==> src/rtl/matmul_pkg.sv <==
// matmul_pkg: shared constants and types for the matmul APB requester
package matmul_pkg;

    localparam int DATA_WIDTH_DEF  = 16;
    localparam int BUS_WIDTH_DEF   = 64;
    localparam int ADDR_WIDTH_DEF  = 32;
    localparam int CMD_DEPTH_DEF   = 4;
    localparam int APB_TIMEOUT_DEF = 64;
    localparam int STRB_WIDTH      = BUS_WIDTH_DEF / DATA_WIDTH_DEF;

    typedef struct packed {
        logic                      write;
        logic [ADDR_WIDTH_DEF-1:0] addr;
        logic [BUS_WIDTH_DEF-1:0]  wdata;
        logic [STRB_WIDTH-1:0]     strb;
    } apb_cmd_t;

    typedef enum logic [1:0] {IDLE, SETUP, ACCESS, RESP} apb_mst_state_t;

endpackage

==> src/rtl/matmul_cmd_fifo.sv <==
// matmul_cmd_fifo: command FIFO; pointers carry one extra wrap bit to tell full from empty
module matmul_cmd_fifo
    import matmul_pkg::*;
#(
    parameter int DEPTH = CMD_DEPTH_DEF
) (
    input  logic     clk_i,
    input  logic     rst_ni,
    input  logic     push,
    input  logic     pop,
    input  apb_cmd_t wdata,
    output apb_cmd_t rdata,
    output logic     full,
    output logic     empty
);

    localparam int AW = $clog2(DEPTH);

    apb_cmd_t       mem [DEPTH];
    logic [AW:0]    wptr, rptr;
    logic           do_push, do_pop;

    assign empty = wptr == rptr;
    assign full  = (wptr[AW] != rptr[AW]) && (wptr[AW-1:0] == rptr[AW-1:0]);
    // Push+pop while empty passes the entry straight through and leaves the pointers alone
    assign do_push = push && (empty ? !pop : (!full || pop));
    assign do_pop  = pop && !empty;
    assign rdata   = empty ? wdata : mem[rptr[AW-1:0]];

    always_ff @(posedge clk_i)
        if (do_push) mem[wptr[AW-1:0]] <= wdata;

    always_ff @(posedge clk_i or negedge rst_ni)
        if (!rst_ni) begin
            wptr <= '0;
            rptr <= '0;
        end else begin
            if (do_push) wptr <= wptr + (AW+1)'(1);
            if (do_pop)  rptr <= rptr + (AW+1)'(1);
        end

endmodule

==> src/rtl/matmul_apb_master.sv <==
// matmul_apb_master: buffers register commands and runs them as APB transfers with timeout,
// returning one in-order response per command.
module matmul_apb_master
    import matmul_pkg::*;
#(
    parameter int DATA_WIDTH  = DATA_WIDTH_DEF,
    parameter int BUS_WIDTH   = BUS_WIDTH_DEF,
    parameter int ADDR_WIDTH  = ADDR_WIDTH_DEF,
    parameter int CMD_DEPTH   = CMD_DEPTH_DEF,
    parameter int TIMEOUT_CYC = APB_TIMEOUT_DEF
) (
    input  logic                            clk_i,
    input  logic                            rst_ni,
    input  logic                            cmd_valid_i,
    output logic                            cmd_ready_o,
    input  logic                            cmd_write_i,
    input  logic [ADDR_WIDTH-1:0]           cmd_addr_i,
    input  logic [BUS_WIDTH-1:0]            cmd_wdata_i,
    input  logic [BUS_WIDTH/DATA_WIDTH-1:0] cmd_strb_i,
    output logic                            rsp_valid_o,
    input  logic                            rsp_ready_i,
    output logic [BUS_WIDTH-1:0]            rsp_rdata_o,
    output logic                            rsp_err_o,
    output logic                            rsp_timeout_o,
    output logic                            psel_o,
    output logic                            penable_o,
    output logic                            pwrite_o,
    output logic [BUS_WIDTH/DATA_WIDTH-1:0] pstrb_o,
    output logic [BUS_WIDTH-1:0]            pwdata_o,
    output logic [ADDR_WIDTH-1:0]           paddr_o,
    input  logic                            pready_i,
    input  logic                            pslverr_i,
    input  logic [BUS_WIDTH-1:0]            prdata_i,
    output logic                            busy_o
);

    localparam int                TW   = $clog2(TIMEOUT_CYC) + 1;
    localparam logic [TW-1:0]     TLIM = TW'(TIMEOUT_CYC - 1);

    apb_cmd_t       cmd, head, xfer, load;
    apb_mst_state_t state;
    logic [TW-1:0]  tcnt;
    logic           full, empty, pop;

    assign cmd = '{write: cmd_write_i, addr: cmd_addr_i, wdata: cmd_wdata_i, strb: cmd_strb_i};
    // Reads never expose stale write data or strobes on the bus
    assign load = '{write: head.write, addr: head.addr,
                    wdata: head.write ? head.wdata : '0, strb: head.write ? head.strb : '0};
    assign pop = !empty && (state == IDLE || (state == RESP && rsp_ready_i));

    assign cmd_ready_o = !full;
    assign busy_o      = !empty || state != IDLE;
    assign pwrite_o    = xfer.write;
    assign paddr_o     = xfer.addr;
    assign pwdata_o    = xfer.wdata;
    assign pstrb_o     = xfer.strb;

    matmul_cmd_fifo #(.DEPTH(CMD_DEPTH)) u_fifo (
        .clk_i (clk_i),
        .rst_ni(rst_ni),
        .push  (cmd_valid_i && !full),
        .pop   (pop),
        .wdata (cmd),
        .rdata (head),
        .full  (full),
        .empty (empty)
    );

    always_ff @(posedge clk_i or negedge rst_ni)
        if (!rst_ni) begin
            state         <= IDLE;
            xfer          <= '0;
            tcnt          <= '0;
            psel_o        <= 1'b0;
            penable_o     <= 1'b0;
            rsp_valid_o   <= 1'b0;
            rsp_rdata_o   <= '0;
            rsp_err_o     <= 1'b0;
            rsp_timeout_o <= 1'b0;
        end else begin
            case (state)
                IDLE:
                    if (pop) begin
                        xfer   <= load;
                        psel_o <= 1'b1;
                        state  <= SETUP;
                    end
                SETUP: begin
                    penable_o <= 1'b1;
                    tcnt      <= '0;
                    state     <= ACCESS;
                end
                ACCESS: begin
                    tcnt <= tcnt + TW'(1);
                    if (pready_i || tcnt == TLIM) begin
                        psel_o        <= 1'b0;
                        penable_o     <= 1'b0;
                        rsp_valid_o   <= 1'b1;
                        rsp_err_o     <= !pready_i || pslverr_i;
                        rsp_timeout_o <= !pready_i;
                        rsp_rdata_o   <= (pready_i && !xfer.write) ? prdata_i : '0;
                        state         <= RESP;
                    end
                end
                RESP:
                    if (rsp_ready_i) begin
                        rsp_valid_o <= 1'b0;
                        if (pop) begin
                            xfer   <= load;
                            psel_o <= 1'b1;
                            state  <= SETUP;
                        end else begin
                            state <= IDLE;
                        end
                    end
                default: state <= IDLE;
            endcase
        end

endmodule
==> config.mk <==
export PLATFORM = ihp-sg13g2
export DESIGN_NAME = matmul_apb_master
export DESIGN_NICKNAME = d
export VERILOG_FILES = /design/src/rtl/matmul_pkg.sv /design/src/rtl/matmul_cmd_fifo.sv /design/src/rtl/matmul_apb_master.sv
export SDC_FILE = /design/constraint.sdc
export NUM_CORES = 1
export LEC_CHECK = 0
export ABC_CLOCK_PERIOD_IN_PS = 1500
export BUFFER_PORTS_ARGS = -buffer_cell sg13g2_buf_1
export CAP_MARGIN = 20
export CORE_MARGIN = 24
export CORE_UTILIZATION = 40
export DETAILED_ROUTE_END_ITERATION = 10
export PLACE_DENSITY = 0.6
export RECOVER_POWER = 25
export SYNTH_ARGS = -nofsm -noshare
export SYNTH_HDL_FRONTEND = slang
export SYNTH_SLANG_ARGS = --single-unit
==> constraint.sdc <==
create_clock -name clk_i -period 1.5 [get_ports clk_i]
set_clock_uncertainty 0.1 [all_clocks]
set_input_delay 0.3 -clock clk_i [delete_from_list [all_inputs] [get_ports clk_i]]
set_output_delay 0.3 -clock clk_i [all_outputs]
set_load 0.01 [all_outputs]
# Yosys cells after proc, flatten, opt, wreduce, memory -nomap -nowiden
# Memories as Yosys holds them, arrays and structs flattened.
# Cells that the tools add are included.
dict set report totals {
  reg_bits 185
  latchBits 0
  ram_bits 404
  romBits 0
  input_bits 171
  output_inout_bits 172
  wordCells 81
  n_memories 1
}
dict set report op_classes {
  addsub 3
  mul 0
  div_mod_pow 0
  order_cmp 0
  n_eq_ne 10
  shifts 0
  n_mux 24
  bitwise 0
  reduce_logical 29
}
# memory words width rd rd_ports_with_merged_regs write_ports line_no
set memory_table {}
lappend memory_table {u_fifo.mem 4 101 1 0 1 matmul_cmd_fifo.sv:19} ;# apb_cmd_t mem [DEPTH];
# op n
set op_table {}
lappend op_table {{101-bit 2-to-1 mux} 3}
lappend op_table {{101-bit one-hot mux with 2 select lines} 1}
lappend op_table {{64-bit 2-to-1 mux} 2}
lappend op_table {{7-bit one-hot mux with 2 select lines} 1}
lappend op_table {{1-bit 2-to-1 mux} 9}
lappend op_table {{3-bit AND reduction} 3}
lappend op_table {{2-bit one-hot mux with 4 select lines} 1}
lappend op_table {{2-bit nonzero test} 4}
lappend op_table {{7-bit by 1-bit adder with 7-bit output (second input constant)} 1}
lappend op_table {{7-bit by 6-bit == test with 1-bit output (second input constant)} 1}
lappend op_table {{1-bit logical AND} 7}
lappend op_table {{3-bit by 1-bit adder with 3-bit output (second input constant)} 2}
lappend op_table {{2-bit 2-to-1 mux} 3}
lappend op_table {{2-bit AND reduction} 3}
lappend op_table {{1-bit zero test} 5}
lappend op_table {{1-bit logical OR} 5}
lappend op_table {{2-bit == test (second input constant)} 2}
lappend op_table {{4-bit 2-to-1 mux} 1}
lappend op_table {{2-bit inequality test (second input constant)} 2}
lappend op_table {{1-bit one-hot mux with 2 select lines} 2}
lappend op_table {{3-bit == test} 1}
lappend op_table {{1-bit one-hot mux with 3 select lines} 1}
lappend op_table {{3-bit nonzero test} 1}
lappend op_table {{2-bit by 1-bit == test with 1-bit output (second input constant)} 1}
lappend op_table {{4 further kinds} 4}

# Longest topological paths before layout
# Gate-level depths: netlist of the first run.
dict set report depth {
  word_depth 9
  depth_mapped 9
  depth_no_buf 5
}

# Modules after synthesis
# From an unflattened synthesis of the first run, not the netlist that was laid out.
dict set report unflattened {
  cells_unflattened 1989
  area_unflattened_um2 50597.5
}
# mod n_inst cells_each area_each_um2 seq_area_each_um2
set by_module_without_submodules {}
lappend by_module_without_submodules {matmul_cmd_fifo 1 1252 36660.0 20085.4}
lappend by_module_without_submodules {matmul_apb_master 1 737 13937.5 8769.0}

# Worst setup path after synthesis of the first run
# OpenSTA, ideal clock, no wires.
dict set report synth_path {
  path_kind {flip-flop to flip-flop}
  from {register u_fifo.rptr[0]}
  to {register xfer, in the netlist paddr_o[10]}
  setup_ps 122
  t_arrival_ps 1090
  required_time_ps 1278
  setup_slack_ps 188
  stages_incl_launch_ff 6
  n_path_buf 3
  synth_period_minus_slack_ps 1312
  cell_sequence {dfrbpq_1 buf_8 buf_8 buf_1 mux4_1 mux2_1}
}
dict set report synth_between {
  elab_chain_cells 6
  elab_cells_between_ends 8
  cone_classes {eq/ne (1); mux (4); reduce/logical (2); memory (1)}
}
# element line_no
set synth_lines {}
lappend synth_lines {{from (decl)} matmul_cmd_fifo.sv:20} ;# logic [AW:0] wptr, rptr;
lappend synth_lines {{from (signal assigned)} matmul_cmd_fifo.sv:39} ;# if (do_pop) rptr <= rptr + (AW+1)'(1);
lappend synth_lines {{branches (longest 3 deep; another with memory 4 x 101 bit)} n/a}
lappend synth_lines {{101-bit 2-to-1 mux *} {matmul_apb_master.sv:83, matmul_apb_master.sv:108}}
lappend synth_lines {{101-bit 2-to-1 mux} matmul_apb_master.sv:106} ;# if (rsp_ready_i) begin
lappend synth_lines {{101-bit one-hot mux with 2 select lines *} matmul_apb_master.sv:81} ;# case (state)
lappend synth_lines {{to (signal assigned)} matmul_apb_master.sv:84} ;# xfer <= load;
lappend synth_lines {{to (signal assigned)} matmul_apb_master.sv:109} ;# xfer <= load;
lappend synth_lines {{to (decl)} matmul_apb_master.sv:40} ;# apb_cmd_t cmd, head, xfer, load;
# Every way passes the cells marked *. The select of a mux whose other input is x is not followed.
# A chain may end at the register's enable or synchronous reset.

# Worst setup path after layout of the first run
dict set report layout_path {
  from {register u_fifo.wptr[0]}
  to {memory u_fifo.mem[2][61] in the netlist's numbering}
}
dict set report layout_between {
  elab_chain_cells 8
  elab_cells_between_ends 13
  cone_classes {eq/ne (2); mux (3); reduce/logical (8)}
}
# element line_no
set layout_lines {}
lappend layout_lines {{from (decl)} matmul_cmd_fifo.sv:20}
lappend layout_lines {{from (signal assigned)} matmul_cmd_fifo.sv:38} ;# if (do_push) wptr <= wptr + (AW+1)'(1);
lappend layout_lines {{3-bit == test or 2-bit == test (tied branches)} {matmul_cmd_fifo.sv:23, matmul_cmd_fifo.sv:24}}
lappend layout_lines {{1-bit zero test or 1-bit logical AND (tied branches)} {matmul_apb_master.sv:49, matmul_cmd_fifo.sv:24}}
lappend layout_lines {{1-bit logical AND or 1-bit zero test (tied branches)} {matmul_apb_master.sv:49, matmul_cmd_fifo.sv:26, matmul_apb_master.sv:61}}
lappend layout_lines {{1-bit logical OR or 1-bit zero test (tied branches)} matmul_cmd_fifo.sv:26} ;# assign do_push = push && (empty ? !pop : (!full || pop));
lappend layout_lines {{1-bit 2-to-1 mux} matmul_cmd_fifo.sv:26}
lappend layout_lines {{1-bit logical AND} matmul_cmd_fifo.sv:26}
lappend layout_lines {{1-bit 2-to-1 mux} matmul_cmd_fifo.sv:31} ;# if (do_push) mem[wptr[AW-1:0]] <= wdata;
lappend layout_lines {{1-bit 2-to-1 mux (not written as such)} matmul_cmd_fifo.sv:31}
lappend layout_lines {{to (decl)} matmul_cmd_fifo.sv:19}
# Parallel ways exist; a longest one is shown, timed or not.

==> metrics.md, run 1 <==
| Metric | Value |
|---|---|
| First-pass GRT wire length | `143,000 um` |
| Status | `complete, but fails checks` |
| Most Used Layer, Global Route | `Metal2` |
| Vias in the first global route | `18,200` |
| Sw power | `15.7 mW` |
| CTS Sinks | `589` |
| Detailed Route Iter0 Violations | `752` |
| Critical Path Start Type | `flip-flop` |
| Tcrit/Tclk final | `104%` |
| Tap cells | `0` |
| Post-route ant nets | `0` |
| Initial Util | `40.5%` |
| Core area | `117,000 sq um` |
| Drt pass-1 iters | `4` |
| Fin worst setup slack | `-0.0541 ns` |
| CTS tree | `built` |
| Via count | `16,300` |
| Flop pwr share | `50.2%` |
| Die Footprint | `154,000 sq um` |
| # diodes | `0` |
| Wire per inst | `34.6 um` |
| Main synth FF type | `dfrbpq_1` |
| CTS buffer count | `91` |
| Reg2Reg Setup Slack | `-0.05 ns` |
| VDD IR max | `21,500 uV` |
| Chip width | `392 um` |
| Max Cap Violations | `0` |
| Slew @ Worst Pin | `0.384 ns` |
| Cell Area, Placed | `53,400 sq um` |
| Worst min path class | `input pin to flip-flop` |
| Worst EP arrival | `1.66 ns` |
| Clk pwr share | `20.7%` |
| Pre-CTS WS | `0.0165 ns` |
| Final #Nets | `2,970` |
| Slew Viols, Final | `0` |
| Synth cell types | `33` |
| RSZ-0062 raised after global routing | `yes` |
| Comb power frac | `29.1%` |
| Grt total ovfl | `0` |
| DR vias/cell | `5.80` |
| Grt Metal3 use | `13.9%` |
| WL final | `97,000 um` |
| Max Freq | `643 MHz` |
| Grt Metal4 use | `0.0381%` |
| Syn Inst Count | `1,761` |
| CTS root buf | `buf_16` |
| CTS clk-pin slew, worst paths | `0.03 ns` |
| Final setup TNS | `-4.70 ns` |
| Metal2 Track Usage GR | `18.9%` |
| Crit. End Element | `flip-flop` |
| Failing checks | `max-fanout violations, negative setup slack` |
| Share of layout cells above drive strength 1 | `9.24%` |
| Minimum clock period | `1.55 ns` |
| Clock Tree Buf Depth | `3` |
| #FFs+latches synth | `589` |
| DRC | `0` |
| Mean Syn Cell Area | `27.0 sq um` |
| Worst-Skew Late Latency | `0.33 ns` |
| Largest net degree at the start of global routing | `17` |
| I/O Buffers | `342` |
| Tot GR Track Use | `8.11%` |
| Final setup violation count | `213` |
| Max H-tree Level | `4` |
| Power Density | `1160 nW/um^2` |
| Area added between synthesis and finish | `24.5%` |
| Critical path class | `flip-flop to flip-flop` |
| Initial antenna violation count | `0` |
| Post-route cell area | `59,100 sq um` |
| Switching portion of total power | `23.0%` |
| Max-fanout violation count | `1` |
| Seq/Total Area, Yosys | `60.8%` |
| Area of the mapped netlist | `47,500 sq um` |
| Synth Warn # | `1` |
| Rows | `90` |
| IO Pins | `343` |
| WP data required | `1.61 ns` |
| P_leak | `4100 nW` |
| Max-slew headroom | `84.7%` |
| Worst Path Max Fanout | `8` |
| Placer Congestion | `0.597` |
| Hpwl dp | `72,800 um` |
| Die height | `392 um` |
| Final Hold Fails | `0` |
| Internal power | `52.7 mW` |
-- cell usage after synthesis, types with 10 or more instances --
cell type	instances	share of area, %
nand2_1	143	2.2
buf_2	38	0.73
buf_4	11	0.34
buf_8	35	1.7
mux2_1	437	17
inv_1	73	0.84
a21oi_1	10	0.19
buf_16	27	2.6
buf_1	28	0.43
mux4_1	101	8.1
dfrbpq_1	589	61
o21ai_1	209	4.0
-- flip-flops by register name, indices dropped and copies added, names as in the netlist --
name	count
u_fifo.mem	404
pwdata_o	64
rsp_rdata_o	64
paddr_o	32
tcnt	7
pstrb_o	4
u_fifo.rptr	3
u_fifo.wptr	3
state	2
penable_o	1
psel_o	1
pwrite_o	1
rsp_err_o	1
rsp_timeout_o	1
rsp_valid_o	1
-- worst max-delay path, cell delays in order (launching register included) --
cell and delay (ns):
dfrbpq_2 0.19, xor2_1 0.17, nor3_1 0.11, buf_1 0.16, nor4_2 0.17, buf_4 0.17, buf_8 0.10, buf_8 0.10
mux2_1 0.16
-- cells by family (layout without fill, tap and decap cells) --
group	Yosys count	after routing	synth area share [%]
AND/OR/NAND/NOR	186	186	3.12
flip-flops	589	589	60.8
multiplexers	538	538	24.8
buffers and inverters	214	854	6.68
XOR/XNOR	10	10	0.306
AO/OA/AOI/OAI	223	223	4.29
other	1	404	0.0153
-- stage by stage --
step           utilization, %  hold WS (ns)  std cells  total power, mW
2_1_floorplan               -         0.179       2164             48.3
3_3_place_gp             45.6         0.176       2625             53.6
3_5_place_dp             45.6         0.184       2625             54.0
4_1_cts                  50.3        0.0100       2794             68.6
5_1_grt                  50.5        0.0235       2804             71.4
6_report                 50.5        0.0925       2804             68.4
-- final cells by class --
| cell class | instances | area, sq um |
|---|---|---|
| flip-flops and latches | 589 | 28900 |
| multi-input cells | 957 | 15500 |
| tie cells | 404 | 2930 |
| inverters | 75 | 410 |
| clock buffers | 98 | 4420 |
| fillers | 6162 | 58000 |
| repair buffers | 681 | 7010 |
-- timing repair --
| item | 4_1_cts | 5_1_grt |
|---|---|---|
| pin swaps | 1 | 3 |
| resized for setup | 14 | 37 |
| hold buffers | 66 | 0 |
| endpoints found under the hold margin | 66 | 0 |
| setup buffers | 5 | 11 |
| endpoints found under the setup margin | 2 | 359 |
-- layout by cell type, fill, tap and decap left out, types with 2 or more instances in the layout --
cell	synthesis	layout
a21oi_1	10	10
a22oi_1	2	2
buf_1	28	465
buf_16	27	100
buf_2	38	48
buf_4	11	38
buf_8	35	62
dfrbpq_1	589	586
dfrbpq_2	0	3
dlygate4sd3_1	0	66
inv_1	73	74
mux2_1	437	437
mux4_1	101	101
nand2_1	143	142
nand2b_1	3	3
nand3_1	8	8
nand3b_1	2	2
nand4_1	3	3
nor2_1	9	8
nor2b_1	4	4
nor3_1	5	4
nor3_2	2	3
nor4_2	2	2
o21ai_1	209	209
tiehi	1	404
xnor2_1	3	3
xor2_1	7	7
-- final timing paths --
kind / end / cells after the start / start
setup / recovery: u_fifo.mem[2][61]$_DFFE_PP_ / 8 / u_fifo.wptr[0]$_DFFE_PN0P_
hold / removal: u_fifo.mem[2][28]$_DFFE_PP_ / 2 / cmd_wdata_i[24]
setup reg to reg: u_fifo.mem[2][61]$_DFFE_PP_ / 8 / u_fifo.wptr[0]$_DFFE_PN0P_
hold reg to reg: pwdata_o[14]$_DFFE_PN0P_ / 2 / pwdata_o[14]$_DFFE_PN0P_
max in group asynchronous: paddr_o[6]$_DFFE_PN0P_ / 4 / rst_ni
min in group asynchronous: pwdata_o[16]$_DFFE_PN0P_ / 2 / rst_ni
-- power by group through the flow --
stage	clock, mW	sequential (mW)	combinational (mW)
finish	14.2	34.3	19.9
global route	15.0	34.9	21.6
CTS	14.4	34.4	19.8
detailed placement	0	34.5	19.5
global placement	0	34.3	19.3
floorplan	0	33.9	14.4
-- layer usage --
metal	share of wire (%)	up-vias	wire length, um
Metal1	-	8554	-
Metal4	0.88	0	857
Metal2	52	7582	50500
Metal3	47	138	45600
Metal5	0	-	0
No activity file was read; power rests on OpenSTA's default activity.
==> run 2, diff against run 1 <==
--- a/config.mk
+++ b/config.mk
@@ -13,6 +13,7 @@
 export DETAILED_ROUTE_END_ITERATION = 10
 export PLACE_DENSITY = 0.6
 export RECOVER_POWER = 25
+export SKIP_CTS_REPAIR_TIMING = 1
 export SYNTH_ARGS = -nofsm -noshare
 export SYNTH_HDL_FRONTEND = slang
 export SYNTH_SLANG_ARGS = --single-unit
==> run 2 against run 1 <==
  * Sequential power barely moved
  * Via count hardly changed
  * Utilization about the same
  * Routed wire length is 0.26% lower
  * Critical path type is now flip-flop to output pin
  * The flow still finishes with violations (max-fanout violations, negative setup slack)
  * Highest routed layer is now Metal5
  * Register-to-register slack is essentially flat
  * Clock power hardly changed
  * Global-route usage fell by 0.25 points
  * Largest power group unchanged
==> metrics.md, run 2 (synthesis results as in run 1) <==
| Metric | Value |
|---|---|
| Grt total ovfl | `0` |
| Worst-Skew Late Latency | `0.34 ns` |
| Most frequent cells in the layout | `585 x dfrbpq_1, 472 x buf_1, 437 x mux2_1` |
| VDD IR max | `21,500 uV` |
| Worst Path Max Fanout | `4` |
| Detailed Route Iter0 Violations | `721` |
| WL final | `96,800 um` |
| I/O Buffers | `342` |
| First-pass GRT wire length | `139,000 um` |
| Die height | `392 um` |
| Worst min path class | `input pin to flip-flop` |
| Fin worst setup slack | `-0.0903 ns` |
| CTS tree | `built` |
| Share of layout cells above drive strength 1 | `9.16%` |
| Final Hold Fails | `0` |
| Clk pwr share | `20.7%` |
| Tcrit/Tclk final | `106%` |
| Status | `complete, but fails checks` |
| CTS root buf | `buf_16` |
| Post-route cell area | `59,000 sq um` |
| Area added between synthesis and finish | `24.4%` |
| Critical path class | `flip-flop to output pin` |
| Via count | `16,300` |
| Minimum clock period | `1.59 ns` |
| Sequential cell area | `28,900 sq um` |
| CTS Sinks | `589` |
| Tap cells | `0` |
| Sw power | `15.7 mW` |
| RSZ-0062 raised after global routing | `yes` |
| Max Cap Violations | `0` |
| Max H-tree Level | `4` |
| Initial Util | `40.5%` |
| Die Footprint | `154,000 sq um` |
| Fillcell total | `6,179` |
| Slew @ Worst Pin | `0.389 ns` |
| Crit. End Element | `output pin` |
| Final setup violation count | `79` |
| Post-route ant nets | `0` |
| Post-Layout Cell Count | `2,805` |
| Max FFs per register | `404` |
| Slew Viols, Final | `0` |
| Core area | `117,000 sq um` |
| CTS clk-pin slew, worst paths | `0.03 ns` |
| # diodes | `0` |
| DR vias/cell | `5.80` |
| IO Pins | `343` |
| Clock Tree Buf Depth | `3` |
| Max-slew headroom | `84.5%` |
| Wire per inst | `34.5 um` |
| P_leak | `4100 nW` |
| Chip width | `392 um` |
| Critical Path Start Type | `flip-flop` |
| Comb power frac | `29.1%` |
| Post-Place Cells | `2,625` |
| Commonest non-fill, non-tap cell in the layout | `dfrbpq_1` |
| WP data required | `1.10 ns` |
| Worst EP arrival | `1.19 ns` |
| Hpwl dp | `72,800 um` |
| Failing checks | `max-fanout violations, negative setup slack` |
| Max-fanout violation count | `1` |
| Max Freq | `629 MHz` |
| Final #Nets | `2,971` |
| Rows | `90` |
| CTS buffer count | `91` |
| Cell Area, Placed | `53,400 sq um` |
| Multi-input gate area | `15,500 sq um` |
| WHS | `0.0433 ns` |
| DRC | `0` |
| Vias in the first global route | `17,800` |
| Internal power | `52.7 mW` |
| Power Density | `1160 nW/um^2` |
| Initial antenna violation count | `0` |
| Flop pwr share | `50.2%` |
| Switching portion of total power | `23.0%` |
| Pre-CTS WS | `0.0165 ns` |
| Placer Congestion | `0.597` |
| Largest net degree at the start of global routing | `17` |
| Tot GR Track Use | `7.85%` |
| Drt pass-1 iters | `4` |
run 2: cell count changes in the layout (fill, tap and decap cells not counted):
cell,change
buf_2,+6
dfrbpq_1,-1
buf_1,+7
dlygate4sd3_1,-3
buf_16,+1
buf_4,-10
dfrbpq_2,+1
run 2: per-stage QoR:
step	total power [mW]	TNS [ns]	util, %
global route	71.4	-23.14	50.4
global placement	53.6	0	45.6
detailed placement	54.0	0	45.6
finish	68.4	-2.69	50.4
CTS	68.3	-0.343	49.4
floorplan	48.3	0	-
run 2: path summary, 6_finish.rpt:
check	startpoint	to	slack, ns	depth (start not counted)
worst max-delay path	u_fifo.rptr[0]$_DFFE_PN0P_	busy_o	-0.09	6
worst min-delay path	prdata_i[18]	rsp_rdata_o[18]$_DFFE_PN0P_	0.04	3
worst max register to register	u_fifo.rptr[0]$_DFFE_PN0P_	paddr_o[8]$_DFFE_PN0P_	-0.06	13
worst min register to register	pwdata_o[14]$_DFFE_PN0P_	pwdata_o[14]$_DFFE_PN0P_	0.19	2
max in group asynchronous	rst_ni	paddr_o[6]$_DFFE_PN0P_	0.20	4
min in group asynchronous	rst_ni	pwdata_o[16]$_DFFE_PN0P_	0.30	2
run 2: final cells by class:
type | count | area share [%]
Timing Repair Buffer | 682 | 11.8
Inverter | 75 | 0.694
Sequential cell | 589 | 48.9
Tie cell | 404 | 4.97
Multi-Input combinational cell | 957 | 26.2
Clock buffer | 98 | 7.49
run 2: worst max-delay path, stage by stage (launching register included):
cell	delay (ns)
dfrbpq_2	0.18
xor2_1	0.12
buf_2	0.11
nor3_2	0.12
buf_2	0.14
nand2_2	0.07
buf_2	0.11
run 2: layer usage:
layer	GRT usage [%]	wire length (um)	vias to the layer above	share of wire, %
Metal1	-	-	8545	-
Metal4	0.0381	780	2	0.81
Metal5	0.0286	99	-	0.10
Metal3	13.7	45500	155	47
Metal2	18.0	50300	7558	52
run 2: power groups by stage:
stage	sequential, mW	combinational (mW)	clock (mW)
after floorplan	33.9	14.4	0
after global placement	34.3	19.3	0
after detailed placement	34.5	19.5	0
after CTS	34.4	19.6	14.4
after global routing	34.9	21.6	15.0
final	34.3	19.9	14.2
==> run 3, diff against run 2 <==
--- a/config.mk
+++ b/config.mk
@@ -5,7 +5,7 @@
 export SDC_FILE = /design/constraint.sdc
 export NUM_CORES = 1
 export LEC_CHECK = 0
-export ABC_CLOCK_PERIOD_IN_PS = 1500
+export ABC_CLOCK_PERIOD_IN_PS = 1720
 export BUFFER_PORTS_ARGS = -buffer_cell sg13g2_buf_1
 export CAP_MARGIN = 20
 export CORE_MARGIN = 24
==> constraint.sdc (replaced) <==
create_clock -name clk_i -period 1.72 [get_ports clk_i]
set_clock_uncertainty 0.1 [all_clocks]
set_input_delay 0.344 -clock clk_i [delete_from_list [all_inputs] [get_ports clk_i]]
set_output_delay 0.344 -clock clk_i [all_outputs]
set_load 0.01 [all_outputs]
==> run 3 against run 2 <==
  * The flow finishes with violations (max-fanout violations)
  * Sequential share of layout area increased by 0.75 points
  * Critical path depth grew 3
  * Hold slack improved by 0.039 ns
  * Cell count shrank 1.2%
  * Sequential power decreased by 13%
  * Global-route usage fell by 0.087 points
  * First-iteration DRC count fell by 15%
  * Count of clock-buffer cells in the layout stayed put
  * Worst setup slack better by 0.18 ns
  * Flip-flop and latch count stayed put
  * Utilization decreased by 0.77 points
  * Via count is 0.92% lower
  * Largest cell class unchanged
==> metrics.md, run 3 (synthesis results as in run 1) <==
| Metric | Value |
|---|---|
| Final #Nets | `2,938` |
| Worst-Skew Late Latency | `0.35 ns` |
| FF-to-FF End | `u_fifo.mem[2][89]$_DFFE_PP_` |
| Vias in the first global route | `17,700` |
| Max-fanout violation count | `1` |
| Die Footprint | `154,000 sq um` |
| IO Pins | `343` |
| P_leak | `4130 nW` |
| Initial Util | `40.5%` |
| # diodes | `0` |
| Crit. End Element | `flip-flop` |
| CTS tree | `built` |
| Final setup TNS | `0 ns` |
| Worst EP arrival | `1.75 ns` |
| Tcrit/Tclk final | `94.6%` |
| Register-to-Register Path Depth | `9` |
| I/O Buffers | `342` |
| Worst hold path stage count | `3` |
| Core area | `117,000 sq um` |
| Max H-tree Level | `4` |
| DRC | `0` |
| Drt pass-1 iters | `4` |
| CTS clk-pin slew, worst paths | `0.03 ns` |
| DR vias/cell | `5.81` |
| Area added between synthesis and finish | `22.5%` |
| Critical path class | `flip-flop to flip-flop` |
| Pre-CTS WS | `0.0783 ns` |
| Wire per inst | `34.4 um` |
| Max Cap Violations | `0` |
| Hold Path Sink | `rsp_rdata_o[31]$_DFFE_PN0P_` |
| Initial antenna violation count | `1` |
| Final Hold Fails | `0` |
| Die height | `392 um` |
| Fin worst setup slack | `0.0926 ns` |
| Status | `complete, but fails checks` |
| Minimum clock period | `1.63 ns` |
| CTS Sinks | `589` |
| Failing checks | `max-fanout violations` |
| Tap cells | `0` |
| Critical Path Start Type | `flip-flop` |
| Max Freq | `614 MHz` |
| RSZ-0062 raised after global routing | `yes` |
| Min-delay src | `prdata_i[31]` |
| Post-route ant nets | `0` |
| Worst Path Max Fanout | `8` |
| First-pass GRT wire length | `137,000 um` |
| Max-slew headroom | `81.6%` |
| Worst min path class | `input pin to flip-flop` |
| WP data required | `1.84 ns` |
| Slew Viols, Final | `0` |
| RR Startpoint | `u_fifo.wptr[0]$_DFFE_PN0P_` |
| Grt total ovfl | `0` |
| Max FFs per register | `404` |
| Most frequent cells in the layout | `587 x dfrbpq_1, 478 x buf_1, 437 x mux2_1` |
| Detailed Route Iter0 Violations | `615` |
| Slew @ Worst Pin | `0.460 ns` |
| WL final | `95,300 um` |
| Reg2Reg Setup Slack | `0.09 ns` |
| Rows | `90` |
| Power Density | `1010 nW/um^2` |
| Share of layout cells above drive strength 1 | `7.68%` |
| VDD IR max | `14,200 uV` |
| Tot GR Track Use | `7.77%` |
| Final setup violation count | `0` |
| Clock Tree Buf Depth | `3` |
| Placer Congestion | `0.597` |
| Commonest non-fill, non-tap cell in the layout | `dfrbpq_1` |
| CTS root buf | `buf_16` |
| Hpwl dp | `71,900 um` |
| CTS buffer count | `91` |
| Chip width | `392 um` |
| Largest net degree at the start of global routing | `17` |
| Via count | `16,100` |
## run 3: cell count changes in the layout (fill, tap and decap cells not counted)
cell / previous run / this run
buf_1: 472 / 478
buf_16: 101 / 98
buf_4: 28 / 21
buf_8: 62 / 31
dfrbpq_1: 585 / 587
dfrbpq_2: 4 / 2
dlygate4sd2_1: 0 / 1
dlygate4sd3_1: 63 / 64
nor2_1: 8 / 9
nor2_2: 1 / 0
## run 3: area by class of cell
cell class | instances | area [sq um]
Fill cell | 6207 | 58900
Sequential cell | 589 | 28900
Multi-Input combinational cell | 957 | 15400
Timing Repair Buffer | 649 | 6080
Clock buffer | 98 | 4420
Tie cell | 404 | 2930
Inverter | 75 | 410
## run 3: critical path, cell delays in order, from the launching register on
cell      delay [ns]
dfrbpq_1        0.19
xor2_1          0.17
nor3_1          0.10
buf_2           0.13
nor4_2          0.16
buf_2           0.14
buf_8           0.09
buf_8           0.09
buf_4           0.15
mux2_1          0.19
## run 3: metal layers
metal | track usage (%) | vias to the layer above | part of all wire [%] | wire length, um
Metal5 | 0 | - | 0.054 | 51
Metal4 | 0 | 8 | 0.69 | 654
Metal3 | 13.5 | 130 | 48 | 45600
Metal2 | 17.9 | 7507 | 51 | 49000
Metal1 | - | 8466 | - | -
## run 3: how the worst max path moves through the flow
stage                                from                     endpoint  cells past startpoint
4_1_cts        u_fifo.rptr[2]$_DFFE_PN0P_                       busy_o                      5
5_1_grt        u_fifo.wptr[0]$_DFFE_PN0P_  u_fifo.mem[2][60]$_DFFE_PP_                      9
3_5_place_dp   u_fifo.wptr[0]$_DFFE_PN0P_  u_fifo.mem[2][41]$_DFFE_PP_                      7
6_report       u_fifo.wptr[0]$_DFFE_PN0P_  u_fifo.mem[2][89]$_DFFE_PP_                      9
3_3_place_gp   u_fifo.wptr[0]$_DFFE_PN0P_  u_fifo.mem[2][42]$_DFFE_PP_                      7
2_1_floorplan  u_fifo.rptr[0]$_DFFE_PN0P_      paddr_o[10]$_DFFE_PN0P_                      5
## run 3: stage by stage
step                      area [sq um]  cells  power [mW]  hold WS [ns]  utilization (%)
after floorplan                  50400   2164        42.1         0.179                -
after global placement           52900   2606        46.1         0.175             45.2
after detailed placement         52900   2608        46.5         0.177             45.2
after CTS                        57300   2706        59.0       -0.0512             49.0
after global routing             58100   2772        61.3     -0.000150             49.7
final                            58100   2772        58.7        0.0821             49.7
## run 3: power breakdown
part	switching (mW)	internal, mW	total, mW
sequential	2.23	27.7	29.9
combinational	7.19	9.27	16.5
clock	4.13	8.23	12.4
total	13.5	45.2	58.7
